File: config.mk
export PLATFORM = ihp-sg13g2
export DESIGN_NAME = isolator_spi_responder
export DESIGN_NICKNAME = d
export VERILOG_FILES = /design/src/rtl/isolator_spi_pkg.sv /design/src/rtl/isolator_spi_responder_sync_edge_detect.sv /design/src/rtl/isolator_spi_responder.sv
export SDC_FILE = /design/constraint.sdc
export NUM_CORES = 1
export LEC_CHECK = 0
export ABC_AREA = 1
export BUFFER_PORTS_ARGS = -buffer_cell sg13g2_buf_4
export CAP_MARGIN = 20
export CELL_PAD_IN_SITES_DETAIL_PLACEMENT = 1
export CELL_PAD_IN_SITES_GLOBAL_PLACEMENT = 1
export CORE_AREA = 35 35 190 269
export DETAILED_ROUTE_END_ITERATION = 12
export DIE_AREA = 0 0 225 304
export MAX_ROUTING_LAYER = Metal4
export PLACE_DENSITY = 0.79
export SETUP_SLACK_MARGIN = 0.2
export SLEW_MARGIN = 20
export SYNTH_ARGS = -nofsm -noshare
export SYNTH_HDL_FRONTEND = slang
export SYNTH_SLANG_ARGS = --single-unit
export TNS_END_PERCENT = 100
File: constraint.sdc
create_clock -name clk -period 4.4 [get_ports clk]
set_clock_uncertainty 0.05 [all_clocks]
set_input_delay 0.66 -clock clk [delete_from_list [all_inputs] [get_ports clk]]
set_output_delay 0.66 -clock clk [all_outputs]
set_load 0.005 [all_outputs]
File: src/rtl/isolator_spi_pkg.sv
// Shared types and sizing helpers for the isolator-side serial responder.
package isolator_spi_pkg;

  typedef enum logic [2:0] {IDLE, CMD, ADDR, DATA, DONE} state_e;

  localparam int DEF_ADDR_BITS = 7;
  localparam int DEF_DATA_BITS = 8;
  localparam int DEF_NUM_REGS  = 16;

  // One R/W bit, then the address field, then the data field.
  localparam int FRAME_BITS = 1 + DEF_ADDR_BITS + DEF_DATA_BITS;

  // The bit counter indexes every sck rise of a frame, so it must hold FRAME_BITS-1.
  function automatic int cnt_bits(input int addr_bits, input int data_bits);
    return $clog2(1 + addr_bits + data_bits);
  endfunction

endpackage

File: src/rtl/isolator_spi_responder_sync_edge_detect.sv
// Two-flop synchronizer with one extra delayed copy for single-cycle rise/fall pulses.
module sync_edge_detect (
  input  logic clk,
  input  logic reset,
  input  logic din,
  output logic level,
  output logic rise,
  output logic fall
);

  logic meta;
  logic sync;
  logic prev;

  // Resetting to 0 means a low cs_n at reset release is not seen as a fall.
  always_ff @(posedge clk or posedge reset) begin
    if (reset) begin
      meta <= 1'b0;
      sync <= 1'b0;
      prev <= 1'b0;
    end else begin
      meta <= din;
      sync <= meta;
      prev <= sync;
    end
  end

  assign level = sync;
  assign rise  = sync & ~prev;
  assign fall  = ~sync & prev;

endmodule

File: src/rtl/isolator_spi_responder.sv
// Serial control-link responder: framed read/write commands into a local register bank.
// Define ISOLATOR_SPI_WR_FIFO_EN to report each completed write on the wr_* handshake port.
module isolator_spi_responder
  import isolator_spi_pkg::*;
#(
  parameter int ADDR_BITS = DEF_ADDR_BITS,
  parameter int DATA_BITS = DEF_DATA_BITS,
  parameter int NUM_REGS  = DEF_NUM_REGS
) (
  input  logic                          clk,
  input  logic                          reset,
  input  logic                          sck,
  input  logic                          cs_n,
  input  logic                          mdi,
  output logic                          mdo,
  output logic [NUM_REGS*DATA_BITS-1:0] regs_out,
  input  logic                          wr_ready,
  output logic                          wr_enable,
  output logic [ADDR_BITS+DATA_BITS-1:0] wr_data,
  output logic                          wr_ovf
);

  localparam int CNT_W = cnt_bits(ADDR_BITS, DATA_BITS);
  localparam int IDX_W = (NUM_REGS > 1) ? $clog2(NUM_REGS) : 1;

  logic sck_level, sck_rise, sck_fall;
  logic cs_level, cs_rise, cs_fall;
  logic mdi_level, mdi_rise, mdi_fall;

  sync_edge_detect u_sync_sck (
    .clk(clk), .reset(reset), .din(sck),
    .level(sck_level), .rise(sck_rise), .fall(sck_fall)
  );

  sync_edge_detect u_sync_cs (
    .clk(clk), .reset(reset), .din(cs_n),
    .level(cs_level), .rise(cs_rise), .fall(cs_fall)
  );

  sync_edge_detect u_sync_mdi (
    .clk(clk), .reset(reset), .din(mdi),
    .level(mdi_level), .rise(mdi_rise), .fall(mdi_fall)
  );

  logic unused_edges;
  assign unused_edges = ^{sck_level, cs_rise, mdi_rise, mdi_fall};

  state_e                 state;
  logic                   is_read;
  logic [CNT_W-1:0]       bit_cnt;
  logic [ADDR_BITS-1:0]   addr;
  logic [ADDR_BITS-1:0]   addr_next;
  logic [DATA_BITS-1:0]   rx_shift;
  logic [DATA_BITS-1:0]   rx_next;
  logic [DATA_BITS-1:0]   tx_shift;
  logic [DATA_BITS-1:0]   rd_value;
  logic                   commit_valid;
  logic [ADDR_BITS-1:0]   commit_addr;
  logic [DATA_BITS-1:0]   commit_data;
  logic                   commit_in_range;
  logic [DATA_BITS-1:0]   regs [NUM_REGS];

  always_comb begin
    addr_next = {addr[ADDR_BITS-2:0], mdi_level};
    rx_next   = {rx_shift[DATA_BITS-2:0], mdi_level};
    rd_value  = '0;
    if (int'(addr_next) < NUM_REGS)
      rd_value = regs[addr_next[IDX_W-1:0]];
  end

  // bit_cnt holds the index within the frame of the next sck rise.
  always_ff @(posedge clk or posedge reset) begin
    if (reset) begin
      state        <= IDLE;
      is_read      <= 1'b0;
      bit_cnt      <= '0;
      addr         <= '0;
      rx_shift     <= '0;
      tx_shift     <= '0;
      mdo          <= 1'b0;
      commit_valid <= 1'b0;
      commit_addr  <= '0;
      commit_data  <= '0;
    end else begin
      commit_valid <= 1'b0;
      if (cs_level) begin
        state   <= IDLE;
        mdo     <= 1'b0;
        bit_cnt <= '0;
      end else begin
        unique case (state)
          IDLE: begin
            mdo <= 1'b0;
            if (cs_fall) begin
              state   <= CMD;
              bit_cnt <= '0;
            end
          end
          CMD: begin
            mdo <= 1'b0;
            if (sck_rise) begin
              is_read <= mdi_level;
              bit_cnt <= CNT_W'(1);
              state   <= ADDR;
            end
          end
          ADDR: begin
            mdo <= 1'b0;
            if (sck_rise) begin
              addr    <= addr_next;
              bit_cnt <= bit_cnt + CNT_W'(1);
              if (bit_cnt == CNT_W'(ADDR_BITS)) begin
                tx_shift <= rd_value;
                state    <= DATA;
              end
            end
          end
          DATA: begin
            // Read data leaves on falls so the FPGA samples a settled bit on the next rise.
            if (is_read && sck_fall) begin
              mdo      <= tx_shift[DATA_BITS-1];
              tx_shift <= {tx_shift[DATA_BITS-2:0], 1'b0};
            end
            if (sck_rise) begin
              rx_shift <= rx_next;
              bit_cnt  <= bit_cnt + CNT_W'(1);
              if (bit_cnt == CNT_W'(ADDR_BITS + DATA_BITS)) begin
                state <= DONE;
                mdo   <= 1'b0;
                if (!is_read) begin
                  commit_valid <= 1'b1;
                  commit_addr  <= addr;
                  commit_data  <= rx_next;
                end
              end
            end
          end
          DONE: mdo <= 1'b0;
          default: begin
            state <= IDLE;
            mdo   <= 1'b0;
          end
        endcase
      end
    end
  end

  assign commit_in_range = int'(commit_addr) < NUM_REGS;

  always_ff @(posedge clk or posedge reset) begin
    if (reset) begin
      for (int i = 0; i < NUM_REGS; i++)
        regs[i] <= '0;
    end else if (commit_valid && commit_in_range) begin
      regs[commit_addr[IDX_W-1:0]] <= commit_data;
    end
  end

  for (genvar g = 0; g < NUM_REGS; g++) begin : g_flat
    assign regs_out[g*DATA_BITS +: DATA_BITS] = regs[g];
  end

`ifdef ISOLATOR_SPI_WR_FIFO_EN
  // A commit on the same cycle as a handshake reuses the slot being freed.
  always_ff @(posedge clk or posedge reset) begin
    if (reset) begin
      wr_enable <= 1'b0;
      wr_data   <= '0;
      wr_ovf    <= 1'b0;
    end else if (commit_valid) begin
      if (!wr_enable || wr_ready) begin
        wr_enable <= 1'b1;
        wr_data   <= {commit_addr, commit_data};
      end else begin
        wr_ovf <= 1'b1;
      end
    end else if (wr_enable && wr_ready) begin
      wr_enable <= 1'b0;
      wr_data   <= '0;
    end
  end
`else
  logic unused_ready;
  assign unused_ready = wr_ready;
  assign wr_enable    = 1'b0;
  assign wr_data      = '0;
  assign wr_ovf       = 1'b0;
`endif

endmodule

-- Word-level counts from Yosys, hierarchy flattened
Cells that the tools add are included.
- $add $sub $neg: 1
- $lt $le $gt $ge: 5
- equal/unequal tests: 17
- muxes and demuxes: 34
- bitwise gates (word level): 9
- reductions and logical operators: 14
- operators by type and width (operator ; count):
    $bwmux 128 ; 1
    $mux 8 ; 7
    $bmux 8 s4 ; 1
    $demux 8 s4 ; 1
    $mux 3 ; 7
    $ne 3x2->1 const B ; 6
    $mux 4 ; 4
    $pmux 8 s2 ; 1
    $pmux 3 s5 ; 1
    $lt 7x5->1 const B ; 2
    $pmux 4 s3 ; 1
    $ge 5x5->1 const B ; 2
    $mux 1 ; 10
    $not 4->5 ; 2
    $reduce_and 5->1 ; 2
    $reduce_and 3->1 ; 3
    $reduce_and 7->1 ; 1
    $eq 3x2->1 const B ; 2
    $ne 2x2->1 const B ; 3
    $lt 5x1->1 const B ; 1
    $add 4x1->4 const B ; 1
    $eq 4x3->1 const B ; 1
    $eq 4x4->1 const B ; 1
    $not 1->1 ; 4
    11 further kinds ; 15
- bits in registers: 183
- output and inout bits: 146
- logic and storage cells: 114

-- Longest topological paths before layout
Gate-level depths: netlist of the first run.
- word-level depth: 8
- gate-level depth with buffers: 10
- gate-level depth less buffers: 9

-- Modules after synthesis
A second synthesis of the first run with hierarchy kept.
- cell total of the unflattened synthesis: 988
- area total of the unflattened synthesis: 15823.4 µm²
- modules (own cells, without submodules) (module ; instances ; cells an instance ; area an instance (µm²) ; sequential area each (µm²)):
    isolator_spi_responder ; 1 ; 964 ; 15257.3 ; 8573.0
    sync_edge_detect ; 3 ; 8 ; 188.7 ; 147.0

-- Least setup slack after synthesis of the first run
Ideal clock, no wire load.
- path kind: reg2reg
- start: reg commit_addr[4]
- end: reg regs, in the netlist regs_out[100]
- setup time: 0.128 ns
- data arrival time: 0.849 ns
- required time: 4.222 ns
- path slack: 3.372 ns
- cell stages (with the launch flop): 7
- path buffers: 1
- clock period less this slack: 1.028 ns
- path through: dfrbpq_1 nor4_2 nand2_2 nor2_2 nand2_2 buf_8 o21ai_1
- word-level cells in the longest chain between the ends: 2
- RTL lines (element ; RTL line ; text):
    start, declared ; isolator_spi_responder.sv:58 ; logic [ADDR_BITS-1:0] commit_addr;
    start signal, assigned ; isolator_spi_responder.sv:132 ; commit_addr <= addr;
    $lt 7x5->1 ; isolator_spi_responder.sv:148 ; assign commit_in_range = int'(commit_addr) < NUM_REGS;
    $logic_and 1x1->1 ; isolator_spi_responder.sv:154 ; end else if (commit_valid && commit_in_range) begin
    end signal, assigned by index ; isolator_spi_responder.sv:155 ; regs[commit_addr[IDX_W-1:0]] <= commit_data;
    end, declared ; isolator_spi_responder.sv:61 ; logic [DATA_BITS-1:0] regs [NUM_REGS];
No other way between the ends.
A chain may end at the register's enable or synchronous reset.

-- Worst setup path in the final report of the first run
- start: reg addr[1]
- end: reg tx_shift[2]
- word-level cells in the longest chain between the ends: 8
- elaborated cells on any way between the ends: 9
- classes of those cells: 1 x order compare; 7 x mux; 1 x bitwise
- RTL lines (element ; RTL line ; text):
    start, declared ; isolator_spi_responder.sv:51 ; logic [ADDR_BITS-1:0] addr;
    start signal, assigned ; isolator_spi_responder.sv:110 ; addr <= addr_next;
    $not 4->5 (not written as such) ; isolator_spi_responder.sv:68 ; rd_value = regs[addr_next[IDX_W-1:0]];
    $bmux 8 s4 ; isolator_spi_responder.sv:68 ;
    $mux 8 (not written as such) (2 in a row) ; isolator_spi_responder.sv:68 ;
    $mux 8 * ; isolator_spi_responder.sv:67 ; if (int'(addr_next) < NUM_REGS)
    $mux 8 * ; isolator_spi_responder.sv:112 ; if (bit_cnt == CNT_W'(ADDR_BITS)) begin
    $mux 8 * ; isolator_spi_responder.sv:109 ; if (sck_rise) begin
    $pmux 8 s2 * ; isolator_spi_responder.sv:91 ; unique case (state)
    end signal, assigned ; isolator_spi_responder.sv:113 ; tx_shift <= rd_value;
    end signal, assigned ; isolator_spi_responder.sv:122 ; tx_shift <= {tx_shift[DATA_BITS-2:0], 1'b0};
    end, declared ; isolator_spi_responder.sv:55 ; logic [DATA_BITS-1:0] tx_shift;
Every way passes the cells marked *; elsewhere a longest branch is shown, timed or not. The select of a mux whose other input is x is not followed.

==> out/results.txt, run 1 <==
For the total number of vias, the log shows 7634. TritonCTS created 49 clock buffers. Summed over all nets, wire length on Metal3 after detailed routing comes to 16900 um.

Setup total negative slack on the finished layout was measured at 0 ns. The net count of the finished layout is 1219. The proportion of layout cells with a drive suffix above 1 is 19.6%. The layout has 2391 filler cells. The final hold violation count was 0.

The worst path in the final design needs a cycle of 1.79 ns, including I/O delays and setup. The share of total power dissipated in sequential elements is 54.8%. For this design, the sink count on the clock tree is 183. After layout, the design draws a total of 4.38 mW. The critical path runs through a total of 10 cells. Upper clock frequency limit: 0.559 GHz.

The maximum resistive drop on vdd came out at 0.00356 V. The clock input transition at the sequential cells of the worst setup and hold paths was 0.03 ns. After floorplanning, the core was divided into 61 placement rows.

Power density over the cells: 226 mW/mm^2. The repair_antennas step left the layout with diodes totalling 0. The horizontal extent of the die is 225 um. The final critical path takes up 40.7% of the cycle. From bottom edge to top edge, the die measures 304 um. Counting along the longest clock path gives a buffer depth of 3. Global routing used 10.9% of the available tracks across all layers.

The synthesis-stage register bit count was 183. The H-tree was split into 5 levels. Traced cell by cell, the critical path runs through buf_1 -> buf_1 -> buf_1 -> buf_1 -> nand2_1 -> nand3_1 -> nand3_1 -> nand3_1 -> nand3_1 -> a21oi_1. The fraction of power consumed by the clock network is 36.9%. The logs give 0 for the total grt overflow and 0 for the number of max-cap violations. The most used flip-flop cell after synthesis is sg13g2_dfrbpq_1. For this configuration, the core starts out at a cell density of 44.5%. The tools report the final setup slack of the worst path as 2.61 ns. The net switching power was 833 uW.

The worst setup path is launched from a flip-flop. In the routed layout, each cell is associated on average with a via count of 6.26. In this run the post-CTS setup repair buffer count came out at 0.

The final RePlAce weighted congestion came out at 0.650. The detailed-router iteration count before antenna repair was 4; the number of resized instances in the post-cts repair step was 0. OpenSTA, run right after detailed placement, puts the worst setup slack at 2.26 ns.

The total leakage power was 1020 nW; the switching share of power was 19.0%. The final antenna-violating net count is 0, and the area growth from synthesis to layout is 22.2%. The final reports fail on max-fanout violations. Detailed routing placed a total of 1710 um of wire on Metal4. Entering global routing, the biggest net connects 17 pins. The critical path's largest stage delay is 0.27 ns. The count of synthesis-stage warnings from yosys is 1, and the number of top-level design ports is 152. Type of destination of the critical path: a flip-flop. For the violation count after the first detailed-routing iteration, the log shows 385. The number of cells produced by synthesis is 967.

TritonCTS built the clock tree. Detailed placement ended at an HPWL of 32500 um. After synthesis the cells add up to 0.0159 mm^2.

For the initial antenna violation count, the log shows 0. The flow ran to the end, but the final reports show violations. The critical path buffer and inverter count is 4. Die outline area: 0.0684 mm^2. The region available for standard cell placement spans 0.0356 mm^2.

During tapcell insertion the tool placed 0 well taps. Summing the sequential cell areas from Yosys gives 56.6% of the chip area. For the worst flop-to-flop path, the logic depth is 10. For the cell internal power dissipation, the log shows 3.54 mW.

Summing all multi-input logic gate instances after layout gives 0.00567 mm^2. Wires add up to 41500 um. In this run the worst hold path is classified as flip-flop to flip-flop. STA puts the critical path data required time at 4.59 ns. Number of global-route vias before repair: 7678. For the pin with the worst max-slew slack, the measured transition is 0.340 ns. Setup repair after global routing left no endpoint under its margin. The average detailed-routed wire length per instance is 34.0 um. The run gives 1.98 ns as the arrival time reported for the critical path endpoint.

The kind of critical path was flip-flop to flip-flop. The worst pin sits at a relative slew slack of 86.4%. The combined flip-flop and latch cell area came out at 0.00896 mm^2.

The logs give 0 for the final number of max-transition violations and 22900 um for the detailed-routing wirelength on Metal2. Along the worst path, the maximum fanout reaches 8. The netlist uses 29 different library cells. For this run, design rule violations remaining after detail routing come to 0.

The tools report the count of hold-fix buffers inserted at cts as 0. The max-fanout violation count is 1. The hold path depth was 0; the synthesized area per cell was 16.4 um^2. The final setup violation count was 0; the share of total power in combinational logic was 8.3%. The first global-routing pass estimated 61200 um of wire.

The slowest stage of the critical path is the sg13g2_buf_1 cell. The tree is rooted in a sg13g2_buf_8. Among cell families on the critical path, the largest total delay comes from buffers and inverters. The total of buffers placed on input and output ports works out to 133.

The tools report the latest clock arrival within the worst-skew pair as 0.37 ns.
-- cells in the mapped netlist (2+ instances only) --
library cell          count  share of area, %
sg13g2_nor2b_2            2              0.16
sg13g2_buf_8             18               2.7
sg13g2_o21ai_1          161               9.2
sg13g2_inv_4              2              0.14
sg13g2_nand2b_1           2              0.11
sg13g2_dfrbpq_1         183                57
sg13g2_inv_2              5              0.23
sg13g2_nor3_1             4              0.23
sg13g2_inv_1             38               1.3
sg13g2_buf_2             17              0.97
sg13g2_nor2_1            21              0.96
sg13g2_buf_4              4              0.37
sg13g2_nand2_1          264                12
sg13g2_nor2_2             7              0.48
sg13g2_a21oi_1           33               1.9
sg13g2_nand3_1          121               6.9
sg13g2_mux2_1             4              0.46
sg13g2_dlygate4sd2_1      8              0.73
sg13g2_nand2_2           38               2.6
sg13g2_buf_1             26               1.2
-- final timing paths --
check                                                  end                 startpoint  slack [ns]
worst max-delay path               tx_shift[2]$_DFFE_PP0P_        addr[1]$_DFFE_PP0P_        2.61
worst min-delay path            u_sync_sck.level$_DFF_PP0_  u_sync_sck.meta$_DFF_PP0_        0.14
worst max register to register     tx_shift[2]$_DFFE_PP0P_        addr[1]$_DFFE_PP0P_        2.61
worst min register to register  u_sync_sck.level$_DFF_PP0_  u_sync_sck.meta$_DFF_PP0_        0.14
max in group asynchronous         regs_out[25]$_DFFE_PP0P_                      reset        2.64
min in group asynchronous         regs_out[11]$_DFFE_PP0P_                      reset        0.63
-- cells by family after synthesis --
family / after synthesis / share of synthesized area, %
multiplexers: 4 / 0.458
AND/OR/NAND/NOR: 465 / 24.1
buffers and inverters: 118 / 7.61
AO/OA/AOI/OAI: 196 / 11.3
other: 1 / 0.0458
flip-flops: 183 / 56.6
-- per-layer routing --
| layer | GRT usage (%) | share of wire [%] | vias up |
|---|---|---|---|
| Metal4 | 0.592 | 4.1 | 0 |
| Metal1 | - | - | 3816 |
| Metal5 | - | 0 | - |
| Metal2 | 20.8 | 55 | 3651 |
| Metal3 | 11.3 | 41 | 167 |
-- sequential cells by signal (all words and copies together) (netlist names) --
name	flops
u_sync_cs.meta	1
mdo	1
commit_addr	7
u_sync_sck.level	1
u_sync_cs.prev	1
rx_shift	7
is_read	1
regs_out	128
u_sync_sck.meta	1
commit_valid	1
u_sync_cs.level	1
state	3
u_sync_mdi.level	1
u_sync_sck.prev	1
addr	7
commit_data	8
u_sync_mdi.meta	1
tx_shift	8
bit_cnt	4
-- power groups by stage --
stage | clock [mW] | sequential (mW) | combinational, mW
6_report | 1.61 | 2.40 | 0.364
3_5_place_dp | 0 | 2.42 | 0.352
2_1_floorplan | 0 | 2.42 | 0.273
3_3_place_gp | 0 | 2.42 | 0.344
4_1_cts | 1.62 | 2.40 | 0.360
5_1_grt | 1.69 | 2.41 | 0.408
-- cells in the final DEF (no fill, tap or decap), types with 7 or more instances in the layout --
master           count
sg13g2_a21oi_1      33
sg13g2_buf_1       119
sg13g2_buf_16       16
sg13g2_buf_4       133
sg13g2_buf_8        33
sg13g2_dfrbpq_1    183
sg13g2_inv_1        47
sg13g2_nand2_1     264
sg13g2_nand2_2      38
sg13g2_nand3_1     121
sg13g2_nor2_1       21
sg13g2_nor2_2        7
sg13g2_o21ai_1     161
sg13g2_tielo        17
-- stage by stage --
stage / area (um^2) / hold slack (ns) / std cells / util (%)
2_1_floorplan: 16000 / 0.134 / 983 / -
3_3_place_gp: 17800 / 0.134 / 1162 / 50.0
3_5_place_dp: 17800 / 0.136 / 1162 / 50.0
4_1_cts: 19400 / 0.144 / 1220 / 54.4
5_1_grt: 19400 / 0.144 / 1220 / 54.4
6_report: 19400 / 0.142 / 1220 / 54.4
-- cell type report --
class,instances,share of cell area (%)
inverter,45,1.37
sequential,183,46.3
tie,17,0.637
multi-input combinational,665,29.3
timing repair buffer,252,14.4
clock buffer,49,7.76
clock inverter,9,0.253
Power figures use the tool's default switching activity.
==> inputs of run 2 (changes only) <==
--- a/config.mk
+++ b/config.mk
@@ -5,16 +5,16 @@
 export SDC_FILE = /design/constraint.sdc
 export NUM_CORES = 1
 export LEC_CHECK = 0
-export ABC_AREA = 1
+export ABC_AREA = 0
 export BUFFER_PORTS_ARGS = -buffer_cell sg13g2_buf_4
 export CAP_MARGIN = 20
 export CELL_PAD_IN_SITES_DETAIL_PLACEMENT = 1
 export CELL_PAD_IN_SITES_GLOBAL_PLACEMENT = 1
-export CORE_AREA = 35 35 190 269
+export CORE_AREA = 35 35 192 272
 export DETAILED_ROUTE_END_ITERATION = 12
-export DIE_AREA = 0 0 225 304
+export DIE_AREA = 0 0 227 307
 export MAX_ROUTING_LAYER = Metal4
-export PLACE_DENSITY = 0.79
+export PLACE_DENSITY = 0.75
 export SETUP_SLACK_MARGIN = 0.2
 export SLEW_MARGIN = 20
 export SYNTH_ARGS = -nofsm -noshare
==> constraint.sdc (replaced) <==
create_clock -name clk -period 1.49 [get_ports clk]
set_clock_uncertainty 0.05 [all_clocks]
set_input_delay 0.2235 -clock clk [delete_from_list [all_inputs] [get_ports clk]]
set_output_delay 0.2235 -clock clk [all_outputs]
set_load 0.005 [all_outputs]
==> run 2 against run 1 <==
Compared with the run above:
- the flow still finishes with violations (max-fanout violations)
- fmax grew 40%
- register-to-register slack lost 2.4 ns
- total power grew to 2.8 times the previous value
- sequential power grew to 2.8 times the previous value
- largest cell class unchanged
- highest routed layer unchanged
==> out/results.txt, run 2 <==
The critical path buffer and inverter count is 2 (-2). Critical path data required time: 1.69 ns (-2.90 ns). The critical path's largest stage delay was 0.19 ns (-0.08 ns); the power density over the cells was 621 mW/mm^2 (+170%). The clock input transition at the sequential cells of the worst setup and hold paths was 0.03 ns (about the same); the final hold violation count was 0 (unchanged). The logs give 55700 um (-9.1%) for the global-route wire length before repair and 0.688 (+5.8%) for the final RePlAce weighted congestion.

For the starting density of the core, the log shows 43.0% (-1.5 points). The horizontal extent of the die is 227 um (+0.89%). The number of flip-flops in the largest register works out to 128 (unchanged). Setup repair after global routing left no endpoint under its margin.

The routed wire length on Metal4 is 967 um (-43%). For the final antenna-violating net count, the log shows 0 (unchanged). Cell at the root of the clock tree: sg13g2_buf_8. Arrival time reported for the critical path endpoint: 1.49 ns (-0.49 ns). For the number of CTS-inserted buffers, the log shows 49 (unchanged). The upper clock frequency limit came out at 0.781 GHz (+40%). The HPWL after detailed placement is 30100 um (-7.2%).

The worst setup path is launched from a flip-flop. The cell area after technology mapping was 0.0155 mm^2 (-1.9%). The most frequent standard cell in the layout excluding fill and tap cells was sg13g2_mux2_1.

The number of rows created at floorplan is 61 (unchanged). In the layout the commonest cells are sg13g2_mux2_1 (189), sg13g2_dfrbpq_1 (178), sg13g2_buf_4 (149), sg13g2_buf_1 (64), sg13g2_buf_8 (45). The combined flip-flop and latch cell area is 0.00897 mm^2 (+0.10%), and the latest clock arrival within the worst-skew pair is 0.38 ns (about the same). For the number of top-level design ports, the log shows 152 (unchanged). The portion of netlist area occupied by mux cells was 28.2% (+28 points); the violation count after the first detailed-routing iteration was 275 (-29%).

Sorting the synthesized cells by area gives the leading types as sg13g2_dfrbpq_1 (58%), sg13g2_mux2_1 (22%), sg13g2_mux4_1 (6.1%). The maximum resistive drop on vdd is 0.00915 V (+160%), and the CTS H-tree depth is 5 (unchanged). In the post-synthesis netlist, the cell with the most instances is sg13g2_mux2_1. The pin slew with the least headroom to its limit was 0.257 ns (-0.0831 ns).

The top-area cell type share of the netlist area was 57.7% (+1.1 points); the final number of max-transition violations was 0 (unchanged). The number of well-tap cells placed is 0 (unchanged). The total leakage power was 1120 nW (+9.2%). The count of synthesis-stage warnings from yosys came out at 1 (unchanged). The tools report the total grt overflow as 0 (unchanged).

The maximum number of pins on one net before global-route repair is 17 (unchanged), and the final period utilization is 86.0% (+45 points). The largest fanout of any net on the critical path was 8 (unchanged). TritonCTS built the clock tree. The total wire length was 38400 um (-7.5%); the xor/xnor share of the synthesized area was 0% (unchanged).

After synthesis, the largest family of logic cells by area is multiplexers. The number of max-cap violations was 0 (unchanged); the number of distinct library cells after synthesis was 32 (+10%). The critical path goes through nor4_2 -> buf_2 -> nand3_1 -> nor2_1 -> buf_8 -> mux2_1. Dominant synthesized flop cell: sg13g2_dfrbpq_1.

The minimum clock period after layout was 1.28 ns (-0.509 ns); the number of remaining DRC errors was 0 (unchanged). The clock sink count is 183 (unchanged), and the routed wire length on Metal3 is 15900 um (-6.0%). The logs give 57.7% (+1.1 points) for the part of the Yosys area used for sequential elements and 0.0362 mm^2 (+1.6%) for the floorplan core area. The maximum clock insertion buffer count was 3 (unchanged); the die outline area was 0.0697 mm^2 (+1.9%).

The initial antenna violation count was 0 (unchanged). The max-fanout violation count is 1 (unchanged), and the share of synthesized cell area in and, or, nand and nor gates is 7.83% (-16 points). The via density per instance was 6.70 (+7.1%); the final setup violation count was 0 (unchanged).

The critical path is of the flip-flop to flip-flop type. Class of the tightest hold or removal check: flip-flop to flip-flop. The overall track demand over capacity in global routing came out at 10.0% (-0.95 points). The chip height was 307 um (+0.99%). The area growth from synthesis to layout was 27.1%; the total number of vias was 5944 (-22%). The sum of negative setup slack came out at 0 ns (unchanged). The tools report the type of destination of the critical path as a flip-flop. For the number of nets in the layout, the log shows 886 (-27%).

The synthesized area per cell works out to 24.3 um^2 (+48%). The cell family contributing the most delay on the critical path was simple AND/OR/NAND/NOR gates. The final reports fail on max-fanout violations. The flow ran to the end, but the final reports show violations.

For the number of global-route vias before repair, the log shows 6436 (-16%). The slowest library cell on the worst path was sg13g2_dfrbpq_2. The synthesized-area fraction occupied by ao, oa, aoi and oai cells is 1.68% (-9.6 points).

The detailed-routing wirelength on Metal2 was 21600 um (-6.0%). The tools report the detailed-router iteration count before antenna repair as 4 (unchanged). The synthesis-stage register bit count was 183 (unchanged). After synthesis, the most frequently instantiated cells are sg13g2_mux2_1 (189), sg13g2_dfrbpq_1 (183), sg13g2_buf_1 (46).

The total inserted antenna cells came out at 0 (unchanged). The proportion of layout cells with a drive suffix above 1 came out at 28.3% (+8.7 points). The overall power consumption was 12.3 mW (+180%). The largest area contributor in the synthesized netlist is sg13g2_dfrbpq_1.

The average detailed-routed wire length per instance came out at 43.3 um (+27%). The number of cells produced by synthesis is 639 (-34%). The count of filler cells inserted in the layout is 2109 (-12%).

The max-slew headroom at the worst pin came out at 89.7% (+3.3 points). Uppermost metal layer occupied by signal nets: Metal4. The multi-input gate area in the final layout was 0.00588 mm^2 (+3.6%); the total of buffers placed on input and output ports was 133 (unchanged).
## run 2: layout make-up
cell class / count / share of cell area, %
sequential: 183 / 45.4
multi-input combinational: 370 / 29.8
timing repair buffer: 250 / 16.0
clock buffer: 49 / 7.62
tie: 17 / 0.625
inverter: 9 / 0.276
clock inverter: 9 / 0.248
## run 2: cell families (layout without fill, tap and decap cells)
kind of cell | count (synthesis) | in the layout
other cells | 1 | 17
buf+inv | 85 | 317
mux | 214 | 214
compound gates | 27 | 27
flops | 183 | 183
simple gates | 129 | 129
## run 2: worst paths after layout
kind	start	to	slack [ns]	cells after the start
min in group asynchronous	reset	regs_out[15]$_DFFE_PP0P_	0.41	3
hold reg to reg	u_sync_sck.meta$_DFF_PP0_	u_sync_sck.level$_DFF_PP0_	0.15	0
setup / recovery	commit_addr[4]$_DFFE_PP0P_	regs_out[40]$_DFFE_PP0P_	0.21	6
hold / removal	u_sync_sck.meta$_DFF_PP0_	u_sync_sck.level$_DFF_PP0_	0.15	0
setup reg to reg	commit_addr[4]$_DFFE_PP0P_	regs_out[40]$_DFFE_PP0P_	0.21	6
max in group asynchronous	reset	regs_out[70]$_DFFE_PP0P_	0.45	6
## run 2: metrics by stage
stage / instance area (um^2) / hold WS (ns) / util (%) / setup WS (ns) / instances
floorplan: 15700 / 0.134 / - / 0.207 / 655
global placement: 17800 / 0.136 / 49.2 / 0.115 / 812
detailed placement: 17800 / 0.141 / 49.2 / 0.101 / 812
CTS: 19500 / 0.00767 / 53.8 / 0.205 / 874
global route: 19800 / 0.152 / 54.6 / 0.172 / 887
finish: 19800 / 0.147 / 54.6 / 0.209 / 887
## run 2: layer usage
layer | up-vias | track usage (%)
Metal5 | - | -
Metal1 | 2915 | -
Metal2 | 2923 | 19.0
Metal3 | 106 | 10.7
Metal4 | 0 | 0.0739
## run 2: timing repair
action,in CTS,in global routing
pin swaps,1,8
endpoints found under the setup margin,140,135
hold buffers,3,1
setup buffers,1,12
cloned,0,0
gates resized for setup,8,35
endpoints found under the hold margin,3,1
## run 2: where the power goes
group	switching [mW]	internal (mW)
logic	0.321	0.396
clock network	1.57	3.20
registers	0.0571	6.72
==> inputs of run 3 (changes only) <==
--- a/config.mk
+++ b/config.mk
@@ -10,9 +10,9 @@
 export CAP_MARGIN = 20
 export CELL_PAD_IN_SITES_DETAIL_PLACEMENT = 1
 export CELL_PAD_IN_SITES_GLOBAL_PLACEMENT = 1
-export CORE_AREA = 35 35 192 272
+export CORE_AREA = 35 35 256 204
 export DETAILED_ROUTE_END_ITERATION = 12
-export DIE_AREA = 0 0 227 307
+export DIE_AREA = 0 0 291 239
 export MAX_ROUTING_LAYER = Metal4
 export PLACE_DENSITY = 0.75
 export SETUP_SLACK_MARGIN = 0.2
==> run 3 against run 2 <==
Compared with the run above:
- the flow still finishes with violations (max-fanout violations)
- fmax is 2.3% lower
- clock power hardly changed
- total power increased by 0.52%
- wire length increased by 2.4%
- sequential cell count unchanged
- die area shrank 0.20%
- critical path type unchanged
- critical endpoint is now regs_out[95]$_DFFE_PP0P_
==> out/results.txt, run 3 (synthesis gave the netlist of run 2 again) <==
The proportion of layout cells with a drive suffix above 1 was 28.2% (-0.14 points). The number of max-cap violations was 0 (unchanged); the total grt overflow was 0 (unchanged). For the die outline area, the log shows 0.0695 mm^2 (-0.20%). The total inserted antenna cells was 0 (unchanged). Leaving out fill and tap cells, the most frequent cell in the layout is sg13g2_mux2_1. The detailed-router iteration count before antenna repair was 4 (unchanged); the clock input transition at the sequential cells of the worst setup and hold paths was 0.03 ns (about the same).

Total of buffers placed on input and output ports: 133 (unchanged). The starting density of the core is 43.3% (+0.36 points). The slowest library cell on the worst path is sg13g2_nor4_2. The combined flip-flop and latch cell area was 0.00898 mm^2 (about the same). In the layout the commonest cells are sg13g2_mux2_1 (189), sg13g2_dfrbpq_1 (177), sg13g2_buf_4 (142), sg13g2_buf_1 (75), sg13g2_buf_8 (49). The average detailed-routed wire length per instance was 43.9 um (+1.5%). The critical path buffer and inverter count works out to 3 (+1). Setup repair after global routing could not meet its margin everywhere. The final antenna-violating net count is 0 (unchanged), and the number of rows created at floorplan is 43 (-30%). The class of the tightest hold or removal check was input pin to async pin.

In this run the critical register-to-register path is launched from commit_addr[4]$_DFFE_PP0P_. The run gives 17 (unchanged) as the maximum number of pins on one net before global-route repair. CTS H-tree depth: 5 (unchanged). For the number of global-route vias before repair, the log shows 6455 (+0.30%). The initial antenna violation count came out at 0 (unchanged).

Worst setup slack for register-to-register paths: 0.18 ns (-0.03 ns). Max-fanout violation count: 1 (unchanged). The flow ran to the end, but the final reports show violations. The logs give 0.00589 mm^2 (+0.19%) for the multi-input gate area in the final layout and 9.91% (-0.086 points) for the overall track demand over capacity in global routing. The arrival time reported for the critical path endpoint is 1.51 ns (+0.02 ns).

The number of remaining DRC errors is 0 (unchanged). Compared with the post-synthesis result, the final layout area differs by 28.7%. The latest clock arrival within the worst-skew pair is 0.38 ns (about the same), and the violation count after the first detailed-routing iteration is 226 (-18%).

The final number of max-transition violations was 0 (unchanged). The setup path with the least slack is of type flip-flop to flip-flop. For the total number of vias, the log shows 5829 (-1.9%). The tools report the critical register-to-register path endpoint as regs_out[95]$_DFFE_PP0P_. The final RePlAce weighted congestion came out at 0.720 (+4.7%). The final reports fail on max-fanout violations.

The via density per instance is 6.51 (-2.8%), and the maximum resistive drop on vdd is 0.00942 V (+2.9%). The critical path data required time was 1.69 ns (about the same); the final hold violation count was 0 (unchanged). The power density over the cells was 616 mW/mm^2 (-0.80%).

The total wire length came out at 39300 um (+2.4%). The horizontal extent of the die is 291 um (+28%), and the upper clock frequency limit is 0.763 GHz (-2.3%). The pin slew with the least headroom to its limit came out at 0.257 ns (-0.000688 ns). The largest fanout of any net on the critical path is 8 (unchanged). The cell family contributing the most delay on the critical path is simple AND/OR/NAND/NOR gates.

The root buffer cell chosen for the clock tree is sg13g2_buf_8. The run gives 0 (unchanged) as the number of well-tap cells placed. TritonCTS built the clock tree. HPWL after detailed placement: 30400 um (+0.98%). The clock sink count came out at 183 (unchanged). Nature of the critical path startpoint: a flip-flop. The logs give 12.3 mW (+0.52%) for the overall power consumption and 0 ns (unchanged) for the sum of negative setup slack.

The final period utilization is 88.0% (+2.0 points). The global-route wire length before repair is 56000 um (+0.63%), and the critical path's largest stage delay is 0.20 ns (about the same). The run gives 49 (unchanged) as the number of CTS-inserted buffers. The number of nets in the layout is 894 (+0.90%), and the worst reg2reg path depth is 7 (+1). The tools report the total leakage power as 1090 nW (-2.4%). Traced cell by cell, the critical path runs through nor4_2 -> buf_2 -> nand3_1 -> buf_1 -> nor2_2 -> buf_8 -> mux2_1. The chip height was 239 um (-22%); the final setup violation count was 0 (unchanged). The minimum clock period after layout was 1.31 ns (+0.0297 ns).

The tools report the maximum clock insertion buffer count as 3 (unchanged). The run gives 0.0359 mm^2 (-0.84%) as the floorplan core area. Type of destination of the critical path: a flip-flop. Number of flip-flops in the largest register: 128 (unchanged). The count of filler cells inserted in the layout was 2057 (-2.5%); the number of top-level design ports was 152 (unchanged).

The max-slew headroom at the worst pin came out at 89.8% (about the same).
-- run 3: cell count changes in the layout (fill, tap and decap cells not counted), sizes merged --
| cell | before | now |
|---|---|---|
| dlygate4sd3 | 4 | 3 |
| buf | 295 | 304 |
-- run 3: routing by layer --
layer,wire (um),track usage (%)
Metal2,20400,16.6
Metal4,465,0.0662
Metal5,0,-
Metal3,18400,12.4
-- run 3: repair_timing --
item,in CTS,in global routing
setup buffers,7,14
hold buffers,3,0
resized for setup,14,38
endpoints found under the setup margin,76,133
pin swaps,3,10
endpoints found under the hold margin,3,0
-- run 3: worst max path at each step --
| stage | from | endpoint | slack [ns] | cells after the start |
|---|---|---|---|---|
| 2_1_floorplan | reset | addr[0]$_DFFE_PP0P_ | 0.21 | 1 |
| 3_3_place_gp | commit_addr[4]$_DFFE_PP0P_ | regs_out[59]$_DFFE_PP0P_ | 0.13 | 5 |
| 3_5_place_dp | commit_addr[4]$_DFFE_PP0P_ | regs_out[57]$_DFFE_PP0P_ | 0.08 | 5 |
| 4_1_cts | commit_valid$_DFF_PP0_ | regs_out[36]$_DFFE_PP0P_ | 0.17 | 7 |
| 5_1_grt | commit_addr[4]$_DFFE_PP0P_ | regs_out[118]$_DFFE_PP0P_ | 0.11 | 7 |
| 6_report | commit_addr[4]$_DFFE_PP0P_ | regs_out[95]$_DFFE_PP0P_ | 0.18 | 7 |
-- run 3: layout make-up --
class,count,area share [%]
tie cells,17,0.617
multi-input cells,370,29.4
clock inverters,9,0.245
inverters,9,0.281
repair buffers,258,17.1
flip-flops and latches,183,44.9
clock buffers,49,7.52
-- run 3: worst reg2reg max path, stage by stage, from the launching register on --
cell and delay, ns:
sg13g2_dfrbpq_2 0.18, sg13g2_nor4_2 0.20, sg13g2_buf_2 0.15, sg13g2_nand3_1 0.15, sg13g2_buf_1 0.12, sg13g2_nor2_2 0.06, sg13g2_buf_8 0.11, sg13g2_mux2_1 0.16
-- run 3: power by group --
part | switching, mW | total [mW] | internal [mW]
registers | 0.0535 | 6.77 | 6.72
clock network | 1.59 | 4.79 | 3.20
logic | 0.327 | 0.764 | 0.437
-- run 3: per-stage QoR --
step | util (%) | worst slack, ns | hold slack, ns | area (um^2) | instances
finish | 55.8 | 0.179 | 0.133 | 20000 | 895
floorplan | - | 0.207 | 0.134 | 15700 | 655
global route | 55.8 | 0.105 | 0.116 | 20000 | 895
CTS | 54.7 | 0.169 | 0.121 | 19600 | 881
global placement | 49.8 | 0.126 | 0.136 | 17900 | 813
detailed placement | 49.8 | 0.0821 | 0.137 | 17900 | 813
